### src/rtl/pc_fetch_unit.sv
// PC register and instruction-fetch sequencer: req/ack word fetch, one-entry skid
// buffer toward decode, and branch redirect that drains an in-flight fetch.
module pc_fetch_unit #(
  parameter int unsigned        ADDR_W   = 64,
  parameter int unsigned        INSTR_W  = 32,
  parameter logic [ADDR_W-1:0]  RESET_PC = '0,
  parameter int unsigned        INC      = 4
) (
  input  logic               clk,
  input  logic               rst_n,
  input  logic               stall,
  input  logic               br_valid,
  input  logic [ADDR_W-1:0]  br_target,
  output logic               imem_req,
  output logic [ADDR_W-1:0]  imem_addr,
  input  logic               imem_ack,
  input  logic [INSTR_W-1:0] imem_rdata,
  output logic               if_valid,
  output logic [ADDR_W-1:0]  if_pc,
  output logic [INSTR_W-1:0] if_instr,
  output logic [ADDR_W-1:0]  pc
);

  localparam logic [ADDR_W-1:0] INC_V = ADDR_W'(INC);

  typedef enum logic [1:0] {IDLE, REQ, DRAIN} state_t;

  state_t               state;
  logic                 skid_valid;
  logic [ADDR_W-1:0]    skid_pc;
  logic [INSTR_W-1:0]   skid_instr;

  logic                 ack_ok_c;
  logic                 consume_c;
  logic                 slot_free_c;
  logic [ADDR_W-1:0]    pc_inc_c;
  logic [ADDR_W-1:0]    br_pc_c;
  logic                 unused_br_lsb;

  assign ack_ok_c      = imem_req & imem_ack;
  assign consume_c     = if_valid & ~stall;
  assign slot_free_c   = ~if_valid | ~stall;
  assign pc_inc_c      = pc + INC_V;
  assign br_pc_c       = {br_target[ADDR_W-1:2], 2'b00};
  assign unused_br_lsb = &{1'b0, br_target[1:0]};

  always_ff @(posedge clk or negedge rst_n) begin
    if (!rst_n) begin
      state      <= IDLE;
      pc         <= RESET_PC;
      imem_req   <= 1'b0;
      imem_addr  <= RESET_PC;
      if_valid   <= 1'b0;
      if_pc      <= '0;
      if_instr   <= '0;
      skid_valid <= 1'b0;
      skid_pc    <= '0;
      skid_instr <= '0;
    end else if (br_valid) begin
      // Redirect wins; an unacked fetch must still complete on the bus, so drain it.
      pc         <= br_pc_c;
      if_valid   <= 1'b0;
      skid_valid <= 1'b0;
      if (imem_req && !imem_ack) begin
        state <= DRAIN;
      end else begin
        imem_req <= 1'b0;
        state    <= REQ;
      end
    end else begin
      case (state)
        IDLE: state <= REQ;
        DRAIN: begin
          if (ack_ok_c) begin
            imem_req <= 1'b0;
            state    <= REQ;
          end
        end
        REQ: begin
          if (ack_ok_c) begin
            pc <= pc_inc_c;
            if (slot_free_c) begin
              // Delivered straight to decode; keep streaming at the next address.
              if_valid  <= 1'b1;
              if_pc     <= imem_addr;
              if_instr  <= imem_rdata;
              imem_addr <= pc_inc_c;
            end else begin
              skid_valid <= 1'b1;
              skid_pc    <= imem_addr;
              skid_instr <= imem_rdata;
              imem_req   <= 1'b0;
            end
          end else begin
            if (consume_c) begin
              if_valid   <= skid_valid;
              skid_valid <= 1'b0;
              if (skid_valid) begin
                if_pc    <= skid_pc;
                if_instr <= skid_instr;
              end
            end
            // Issue as soon as the skid entry is empty or leaving this cycle.
            if (!imem_req && (!skid_valid || consume_c)) begin
              imem_req  <= 1'b1;
              imem_addr <= pc;
            end
          end
        end
        default: state <= IDLE;
      endcase
    end
  end

endmodule
### config.mk
export PLATFORM = asap7
export DESIGN_NAME = pc_fetch_unit
export DESIGN_NICKNAME = d
export VERILOG_FILES = /design/src/rtl/pc_fetch_unit.sv
export SDC_FILE = /design/constraint.sdc
export NUM_CORES = 1
export LEC_CHECK = 0
export BUFFER_PORTS_ARGS = -buffer_cell BUFx2_ASAP7_75t_R
export CAP_MARGIN = 20
export CORE_ASPECT_RATIO = 1.75
export CORE_MARGIN = 0.75
export CORE_UTILIZATION = 50
export CORNER = TC
export DETAILED_ROUTE_END_ITERATION = 16
export MAX_ROUTING_LAYER = M5
export PLACE_DENSITY = 0.73
export SLEW_MARGIN = 20
export SYNTH_ARGS = -nofsm -noshare
export SYNTH_HDL_FRONTEND = slang
export SYNTH_SLANG_ARGS = --single-unit
### constraint.sdc
# times in ps, capacitances in fF
create_clock -name clk -period 645 [get_ports clk]
set_clock_uncertainty 5 [all_clocks]
set_input_delay 96.75 -clock clk [delete_from_list [all_inputs] [get_ports clk]]
set_output_delay 96.75 -clock clk [all_outputs]
set_load 5 [all_outputs]
==> metrics.csv, run 1 <==
stage,metric,value,unit
status,status,completed,
layout,drive_gt1_share,30.12,%
placement,postPlaceCellArea,294.5,µm²
critical_path,critical_path_class,reg -> reg,
floorplanning,ios,327,
placement,io_buffers,318,
critical_path,crit_chain,"INVx1, OA211x2, OAI21x1, BUFx3, OR5x1, OA211x2",
cts,cts_setup_buffers,0,
synthesis,synthFlopType,DFFASRHQNx1,
synthesis,postSynthAreaPerCell,0.1420,µm²
timing,setup_viol,0,
critical_path,cpMostUsedCell,OA211x2,
cts,path_clk_slew,19,ps
placement,gp_routability_congestion,0.7103,
global_route,track_usage,16.47,%
floorplanning,core-area,514.6,µm²
layout,n_antenna_cell,0,
detailed_routing,wl_m3,3049,µm
power_and_ir_drop,powerDensity,8062,mW/mm²
timing,slew_headroom,29.43,%
floorplanning,die_height,31.64,µm
floorplanning,fp.dieW,18.72,µm
detailed_routing,drtPass1Iterations,4,
timing,setup-tns-final,0,ps
synthesis,synth_area,259.5,µm²
cts,root_buffer,BUFx8,
timing,slew_violations,0,
detailed_routing,wl_m4,735,µm
layout,nets,2456,
detailed_routing,wl_per_cell,2.454,µm
cts,cts_made_buffers,17,
timing,rsz0062_at_grt,false,
cts,clockBufferDepth,3,
floorplanning,start_util,50.42,%
timing,setup_ws,156.8,ps
synthesis,yosysSeqAreaShare,46.31,%
power_and_ir_drop,power.leakage,212.7,nW
global_route,grt_first_pass_wirelength,9627,µm
global_route,gr-total-overflow,0,
cts,htreeDepth,1,
critical_path,start_kind,register,
cts,cts_tree,done,
layout,final_cell_area,301.5,µm²
synthesis,synth_top_area_share,46.31,%
cts,clock_sinks,317,
synthesis,yosys_warnings,1,
synthesis,ys_ff_latch,317,
detailed_routing,finalWirelength,6346,µm
min_path,hold_path_class,in -> async,
cts,cts_resized,0,
placement,dp_slack,173.7,ps
timing,fin_crit_sh,75.69,%
flow_run,maxCapViolations,0,
critical_path,cp-end-kind,register,
layout,multiInputGateArea,117.6,µm²
synthesis,synthCells,1827,
detailed_routing,drt_iter0_drc,651,
global_route,grt_max_degree,125,
detailed_routing,drc_errors,0,
critical_path,required,705,ps
layout,fillCellCount,2770,
synthesis,synth_top_area_cell,DFFASRHQNx1,
critical_path,cpMaxStageDelayCell,DFFASRHQNx1,
floorplanning,placementRows,111,
detailed_routing,via_count,19790,
cts,worstSkewPairLatency,88,ps
power_and_ir_drop,ir_drop,3.015,mV
floorplanning,dieArea,592.3,µm²
timing,worstMarginPinSlew,225.8,ps
cts,hold_buffers,0,
critical_path,max_stage_delay,93,ps
detailed_routing,vias_per_cell,7.652,
layout,syn2layout_area_growth,16.16,%
detailed_routing,wl_m2,2273,µm
global_route,grt_pass1_vias,17650,
synthesis,async_flop_share,100.0,%
critical_path,crit_arrival,548,ps
timing,final_hold_viol_count,0,
detailed_routing,antenna_left,0,
timing,fmax,2.048,GHz
timing,period_minus_slack,488.2,ps
layout,seq_area,120.2,µm²
synthesis,synth.distinct_cells,35,
critical_path,critPathMaxFanout,65,
synthesis,synth.area.top_cells,"DFFASRHQNx1 (46%), NAND2x1 (6.6%), AO21x1 (5.6%)",
placement,hpwl,4614,µm
==> cells in the final DEF, fill, tap and decap left out, types with 24 or more instances in the layout <==
master       synthesis  routed
BUFx2              142     320
DFFASRHQNx1        317     317
TIEHIx1              1     317
INVx1              239     238
NAND2x1            195     195
AO21x1             165     165
OA211x2            123     123
OA21x2              97      97
OR4x1               62      62
OR3x1               60      60
NOR2x1              59      59
AND2x2              45      45
AOI21x1             44      44
OR2x2               33      33
OAI21x1             32      32
AND3x1              28      28
OR5x1               24      24
==> stage by stage <==
stage	total power [mW]	utilization, %	hold slack, ps	instances
4_1_cts	2.438	58.49	15.72	2585
6_report	2.430	58.58	15.45	2586
2_1_floorplan	1.767	-	49.76	2148
3_5_place_dp	2.055	57.23	52.83	2557
5_1_grt	2.506	58.58	15.47	2586
3_3_place_gp	2.040	57.23	52.01	2557
==> cell type report <==
class | count | share of cell area [%]
Timing Repair Buffer | 338 | 8.672
Clock inverter | 5 | 0.2370
Multi-Input combinational cell | 1119 | 39.00
Clock buffer | 23 | 1.920
Tap cell | 222 | 2.147
Inverter | 239 | 3.473
Sequential cell | 317 | 39.86
Tie cell | 323 | 4.687
==> layer usage <==
metal,track usage (%),part of all wire [%]
M2,31.11,36
M6,-,0
M7,-,0
M5,3.767,4.5
M4,2.039,12
M3,25.27,48
==> logic make-up after synthesis <==
logic type             Yosys count  share of synthesized area, %
flip-flops                     317                         46.31
other                            2                       0.03371
buffers and inverters          389                         8.354
XOR/XNOR                        19                         1.174
AND/OR/NAND/NOR                546                         19.61
AO/OA/AOI/OAI                  554                         24.52
==> synth_stat cells, drive strengths merged, types with 19 or more instances <==
master,number
AND2,45
AND3,28
AO21,165
AOI21,44
BUF,150
DFFASRHQN,317
INV,239
NAND2,195
NOR2,59
OA21,97
OA211,123
OAI21,32
OR2,33
OR3,60
OR4,62
OR5,24
XNOR2,19
==> path summary, 6_finish.rpt <==
check / start / end / slack [ps] / cells past startpoint
max: imem_req / imem_addr[39] / 157 / 6
min: rst_n / pc[50] / 15 / 1
max reg2reg: imem_req / imem_addr[39] / 157 / 6
min reg2reg: imem_addr[24] / imem_addr[24] / 52 / 1
max in group asynchronous: rst_n / if_pc[16] / 430 / 2
min in group clk: br_target[12] / pc[12] / 22 / 3
==> where the power goes <==
part           switching (mW)  internal (mW)
combinational           0.686          0.400
clock                   0.199          0.191
sequential              0.129          0.825
total                    1.01           1.42
==> state kept, by name, summed over array words and instances (netlist names) <==
name / flops
if_pc: 62
imem_addr: 62
pc: 62
skid_pc: 62
if_instr: 32
skid_instr: 32
state: 2
if_valid: 1
imem_req: 1
skid_valid: 1
==> worst max-delay path, delay by kind of cell, from the launching register on <==
kind	cells	cell delay [ps]
simple gates	1	50
flops	1	93
buf+inv	2	158
compound gates	3	129
(Power assumes the default switching activity.)
==> run 2: changes to the inputs <==
--- a/config.mk
+++ b/config.mk
@@ -5,6 +5,7 @@
 export SDC_FILE = /design/constraint.sdc
 export NUM_CORES = 1
 export LEC_CHECK = 0
+export ABC_AREA = 1
 export BUFFER_PORTS_ARGS = -buffer_cell BUFx2_ASAP7_75t_R
 export CAP_MARGIN = 20
 export CORE_ASPECT_RATIO = 1.75
@@ -13,7 +14,7 @@
 export CORNER = TC
 export DETAILED_ROUTE_END_ITERATION = 16
 export MAX_ROUTING_LAYER = M5
-export PLACE_DENSITY = 0.73
+export PLACE_DENSITY = 0.76
 export SLEW_MARGIN = 20
 export SYNTH_ARGS = -nofsm -noshare
 export SYNTH_HDL_FRONTEND = slang
==> constraint.sdc (replaced) <==
# times in ps, capacitances in fF
create_clock -name clk -period 430 [get_ports clk]
set_clock_uncertainty 5 [all_clocks]
set_input_delay 64.5 -clock clk [delete_from_list [all_inputs] [get_ports clk]]
set_output_delay 64.5 -clock clk [all_outputs]
set_load 5 [all_outputs]
==> metrics.csv, run 2 <==
stage,metric,value,unit
placement,gp_routability_congestion,0.6647,
status,status,completed,
synthesis,yosysMostFrequentCell,NOR2x1,
floorplanning,start_util,50.36,%
timing,rsz0062_at_grt,false,
power_and_ir_drop,pwr-share-clk,12.9,%
floorplanning,fp.dieW,19.16,µm
power_and_ir_drop,p_seq_share,35.2,%
critical_path,crit_arrival,422,ps
power_and_ir_drop,p_switching,2.144,mW
placement,hpwl,4813,µm
detailed_routing,drtPass1Iterations,4,
synthesis,synth_area,272.9,µm²
synthesis,ys_ff_latch,317,
global_route,gr-total-overflow,0,
timing,fin_crit_sh,85.68,%
layout,instances_no_fill,2944,
critical_path,cp-end-kind,register,
critical_path,critical_path_class,reg -> reg,
critical_path,cpMostUsedCell,BUFx3,
layout,final_common_cell,NOR2x1,
timing,setup-tns-final,0,ps
critical_path,crit_chain,"BUFx3, INVx4, AO21x1, INVx1, NOR2x2, INVx2, BUFx3, AOI21x1, AOI22x1",
floorplanning,ios,327,
critical_path,max_stage_delay,75,ps
synthesis,synthCells,2071,
cts,worstSkewPairLatency,89,ps
min_path,hold_path_class,in -> reg,
cts,htreeDepth,1,
detailed_routing,via_count,20100,
critical_path,required,484,ps
global_route,grt_pass1_vias,18520,
timing,fmax,2.714,GHz
placement,io_buffers,318,
floorplanning,core-area,541.9,µm²
power_and_ir_drop,switching_share,45.45,%
layout,nets,2808,
detailed_routing,vias_per_cell,6.828,
power_and_ir_drop,p_int,2.573,mW
critical_path,cp_top_family,buffers and inverters,
cts,clockBufferDepth,3,
layout,syn2layout_area_growth,19.05,%
floorplanning,dieArea,620.8,µm²
critical_path,ff2ff_setup_slack,62,ps
placement,postPlaceCellArea,311.0,µm²
synthesis,synth.area.top_cells,"DFFASRHQNx1 (44%), NOR2x1 (13%), AO21x1 (13%)",
synthesis,synth.distinct_cells,31,
power_and_ir_drop,power.leakage,212.2,nW
cts,cts_made_buffers,17,
layout,seq_area,120.2,µm²
detailed_routing,drt_iter0_drc,457,
floorplanning,placementRows,114,
placement,dp_cells,2838,
floorplanning,die_height,32.40,µm
synthesis,ys_top_cells_by_count,"NOR2x1 (415), AO21x1 (392), DFFASRHQNx1 (317)",
cts,clock_sinks,317,
timing,setup_viol,0,
layout,layout_common_cells,"NOR2x1 (413), AO21x1 (392), BUFx2 (390)",
layout,fillCellCount,2853,
timing,slew_headroom,18.56,%
layout,multiInputGateArea,131.2,µm²
detailed_routing,drc_errors,0,
synthesis,yosys_warnings,1,
timing,period_minus_slack,368.4,ps
critical_path,start_kind,register,
detailed_routing,antenna_left,0,
layout,final_cell_area,324.9,µm²
synthesis,yosysSeqAreaShare,44.04,%
cts,root_buffer,BUFx8,
detailed_routing,finalWirelength,6378,µm
global_route,grt_first_pass_wirelength,9788,µm
synthesis,synthFlopType,DFFASRHQNx1,
synthesis,async_flop_share,100.0,%
layout,final_core_util,59.96,%
critical_path,cpMaxStageDelayCell,DFFASRHQNx1,
timing,final_hold_viol_count,0,
power_and_ir_drop,ir_drop,3.917,mV
critical_path,critPathBufInv,5,
global_route,track_usage,15.96,%
cts,cts_tree,done,
timing,slew_violations,0,
power_and_ir_drop,powerDensity,14520,mW/mm²
synthesis,postSynthAreaPerCell,0.1318,µm²
power_and_ir_drop,combinationalPowerShare,51.8,%
timing,worstMarginPinSlew,260.6,ps
flow_run,maxCapViolations,0,
critical_path,critPathMaxFanout,26,
synthesis,synth_top_area_share,44.04,%
cts,path_clk_slew,21,ps
detailed_routing,wl_per_cell,2.166,µm
layout,n_antenna_cell,0,
layout,drive_gt1_share,20.95,%
global_route,grt_max_degree,141,
synthesis,synth_top_area_cell,DFFASRHQNx1,
## run 2: metrics by stage
| step | hold WS (ps) | power (mW) | worst slack [ps] |
|---|---|---|---|
| after global placement | 51.97 | 4.069 | 65.93 |
| after global routing | 0.2031 | 4.870 | 49.88 |
| final | 6.687 | 4.717 | 61.56 |
| after floorplan | 38.34 | 3.529 | 120.2 |
| after detailed placement | 52.17 | 4.101 | 60.78 |
| after CTS | 1.658 | 4.716 | 58.84 |
## run 2: layout make-up
class                      instances  share of cell area, %
inverter                         249                  3.406
clock buffer                      24                  1.948
tie                              323                  4.349
multi-input combinational       1367                  40.40
clock inverter                     4                 0.1795
sequential                       317                  36.99
tap                              228                  2.046
timing repair buffer             432                  10.68
## run 2: kinds of logic (layout without fill, tap and decap cells)
family | count (synthesis) | count (layout) | synth area share, %
AND/OR/NAND/NOR | 665 | 665 | 21.63
buffers and inverters | 385 | 709 | 7.876
XOR/XNOR | 31 | 31 | 1.822
flip-flops | 317 | 317 | 44.04
other | 2 | 323 | 0.03206
AO/OA/AOI/OAI | 671 | 671 | 24.60
## run 2: power groups by stage
stage	registers, mW	clock network, mW	logic (mW)
6_report	1.66	0.611	2.44
5_1_grt	1.68	0.640	2.55
4_1_cts	1.66	0.617	2.44
3_5_place_dp	1.68	0	2.42
3_3_place_gp	1.68	0	2.39
2_1_floorplan	1.60	0	1.93
## run 2: metal layers
| metal | up-vias | global-route usage (%) | wire [µm] |
|---|---|---|---|
| M1 | 7507 | - | - |
| M2 | 11060 | 28.75 | 2221 |
| M3 | 1358 | 26.18 | 3239 |
| M4 | 174 | 1.959 | 696 |
| M5 | 0 | 2.818 | 221 |
| M6 | 0 | - | 0 |
| M7 | - | - | 0 |
## run 2: timing repair
action,4_1_cts,5_1_grt
hold buffers,71,2
endpoints found under the hold margin,88,8
setup buffers,0,2
setup endpoints to repair,0,47
resized for setup,0,2
## run 2: worst paths after layout
path                                      end  depth (start not counted)     startpoint
min in group asynchronous         if_instr[5]                          4          rst_n
worst min register to register  imem_addr[24]                          1  imem_addr[24]
worst min-delay path                   pc[25]                          4  br_target[25]
max in group asynchronous              pc[22]                          7          rst_n
worst max-delay path                   pc[30]                          9       imem_req
worst max register to register         pc[30]                          9       imem_req
## run 2: worst reg2reg max path: stages (launching register included)
cell,delay [ps]
DFFASRHQNx1,75
BUFx3,32
INVx4,13
AO21x1,27
INVx1,19
NOR2x2,16
INVx2,60
BUFx3,56
AOI21x1,16
AOI22x1,23
==> run 3: changes to the inputs <==
--- a/config.mk
+++ b/config.mk
@@ -6,15 +6,15 @@
 export NUM_CORES = 1
 export LEC_CHECK = 0
 export ABC_AREA = 1
-export BUFFER_PORTS_ARGS = -buffer_cell BUFx2_ASAP7_75t_R
 export CAP_MARGIN = 20
 export CORE_ASPECT_RATIO = 1.75
 export CORE_MARGIN = 0.75
 export CORE_UTILIZATION = 50
 export CORNER = TC
 export DETAILED_ROUTE_END_ITERATION = 16
+export DONT_BUFFER_PORTS = 1
 export MAX_ROUTING_LAYER = M5
-export PLACE_DENSITY = 0.76
+export PLACE_DENSITY = 0.7
 export SLEW_MARGIN = 20
 export SYNTH_ARGS = -nofsm -noshare
 export SYNTH_HDL_FRONTEND = slang
==> metrics.csv, run 3 (synthesized netlist as in run 2, its figures left out) <==
stage,metric,value,unit
timing,setup-tns-final,0,ps
layout,instances_no_fill,2718,
cts,worstSkewPairLatency,90,ps
cts,clock_sinks,317,
critical_path,cp_top_family,simple AND/OR/NAND/NOR gates,
timing,fin_crit_sh,91.01,%
power_and_ir_drop,totalPowerFinal,4.402,mW
global_route,track_usage,16.43,%
layout,syn2layout_area_growth,13.01,%
timing,fmax,2.555,GHz
placement,dp_cells,2520,
timing,slew_violations,0,
cts,path_clk_slew,18,ps
floorplanning,start_util,50.36,%
floorplanning,fp.dieW,19.16,µm
detailed_routing,vias_per_cell,7.022,
floorplanning,core-area,541.9,µm²
cts,htreeDepth,1,
status,status,completed,
global_route,grt_first_pass_wirelength,9927,µm
floorplanning,die_height,32.40,µm
timing,final_hold_viol_count,0,
timing,hold_slack,4.873,ps
floorplanning,placementRows,114,
flow_run,maxCapViolations,0,
timing,period_minus_slack,391.3,ps
layout,n_antenna_cell,0,
detailed_routing,via_count,19090,
power_and_ir_drop,power.leakage,198.4,nW
critical_path,critical_path_class,reg -> reg,
critical_path,crit_arrival,451,ps
floorplanning,dieArea,620.8,µm²
layout,final_core_util,56.91,%
timing,setup_viol,0,
critical_path,start_kind,register,
layout,fillCellCount,2911,
detailed_routing,drtPass1Iterations,4,
floorplanning,ios,327,
critical_path,critPathBufInv,2,
critical_path,crit_chain,"NOR2x2, INVx3, BUFx6f, NOR3x1, OAI21x1",
cts,cts_tree,done,
cts,cts_setup_buffers,0,
placement,gp_routability_congestion,0.7222,
timing,worstMarginPinSlew,262.8,ps
cts,clockBufferDepth,3,
detailed_routing,finalWirelength,6513,µm
cts,cts_made_buffers,17,
layout,nets,2582,
detailed_routing,wl_per_cell,2.396,µm
placement,hpwl,4738,µm
global_route,grt_pass1_vias,17830,
critical_path,required,489,ps
global_route,grt_max_degree,159,
min_path,hold_path_class,in -> reg,
placement,io_buffers,0,
critical_path,cpMaxStageDelayCell,DFFASRHQNx1,
layout,layout_common_cells,"NOR2x1 (415), AO21x1 (392), DFFASRHQNx1 (317), TIEHIx1 (317), INVx1 (242)",
detailed_routing,drc_errors,0,
detailed_routing,antenna_left,0,
detailed_routing,drt_iter0_drc,366,
layout,drive_gt1_share,13.69,%
power_and_ir_drop,powerDensity,14280,mW/mm²
timing,slew_headroom,17.87,%
critical_path,cp-end-kind,register,
critical_path,max_stage_delay,97,ps
layout,final_common_cell,NOR2x1,
cts,root_buffer,BUFx8,
power_and_ir_drop,ir_drop,4.475,mV
timing,rsz0062_at_grt,false,
critical_path,critPathMaxFanout,82,
global_route,gr-total-overflow,0,
-- run 3: path summary, 6_finish.rpt --
kind | start | cells after the start | slack, ps | end
setup / recovery | imem_req | 5 | 39 | imem_addr[35]
hold / removal | br_target[2] | 2 | 5 | pc[2]
setup reg to reg | imem_req | 5 | 39 | imem_addr[35]
hold reg to reg | imem_addr[24] | 1 | 51 | imem_addr[24]
max in group asynchronous | rst_n | 5 | 238 | pc[61]
min in group asynchronous | rst_n | 3 | 7 | skid_pc[16]
-- run 3: metal layers --
layer  vias to the layer above  part of all wire [%]  GRT usage, %  wire length (µm)
M7                           -                     0             -                 0
M6                           0                     0             -                 0
M5                           0                   3.5         2.753               225
M4                         201                    12         4.418               772
M3                        1224                    52         27.55              3366
M2                       10610                    33         26.72              2148
M1                        7055                     -             -                 -
-- run 3: where the power goes --
part           switching (mW)  internal, mW
sequential              0.323          1.33
clock                   0.299         0.287
combinational            1.44         0.717
total                    2.07          2.34
-- run 3: final cells by class --
class / instances / area, µm² / share of cell area, %
Timing Repair Buffer: 206 / 18.81 / 6.099
Inverter: 249 / 11.07 / 3.588
Tie cell: 323 / 14.13 / 4.581
Sequential cell: 317 / 120.2 / 38.97
Tap cell: 228 / 6.648 / 2.156
Clock inverter: 4 / 0.5686 / 0.1844
Clock buffer: 24 / 5.861 / 1.901
Multi-Input combinational cell: 1367 / 131.1 / 42.52
-- run 3: what timing repair did --
action | in CTS | in global routing
gates resized for setup | 0 | 0
hold endpoints to repair | 278 | 0
endpoints found under the setup margin | 0 | 0
hold buffers | 166 | 0
-- run 3: stage by stage --
step           area [µm²]  worst slack (ps)
6_report            308.4             38.66
4_1_cts             306.6             58.54
3_5_place_dp        288.1             64.20
3_3_place_gp        287.2             63.01
5_1_grt             308.4             33.83
2_1_floorplan       286.9             120.2
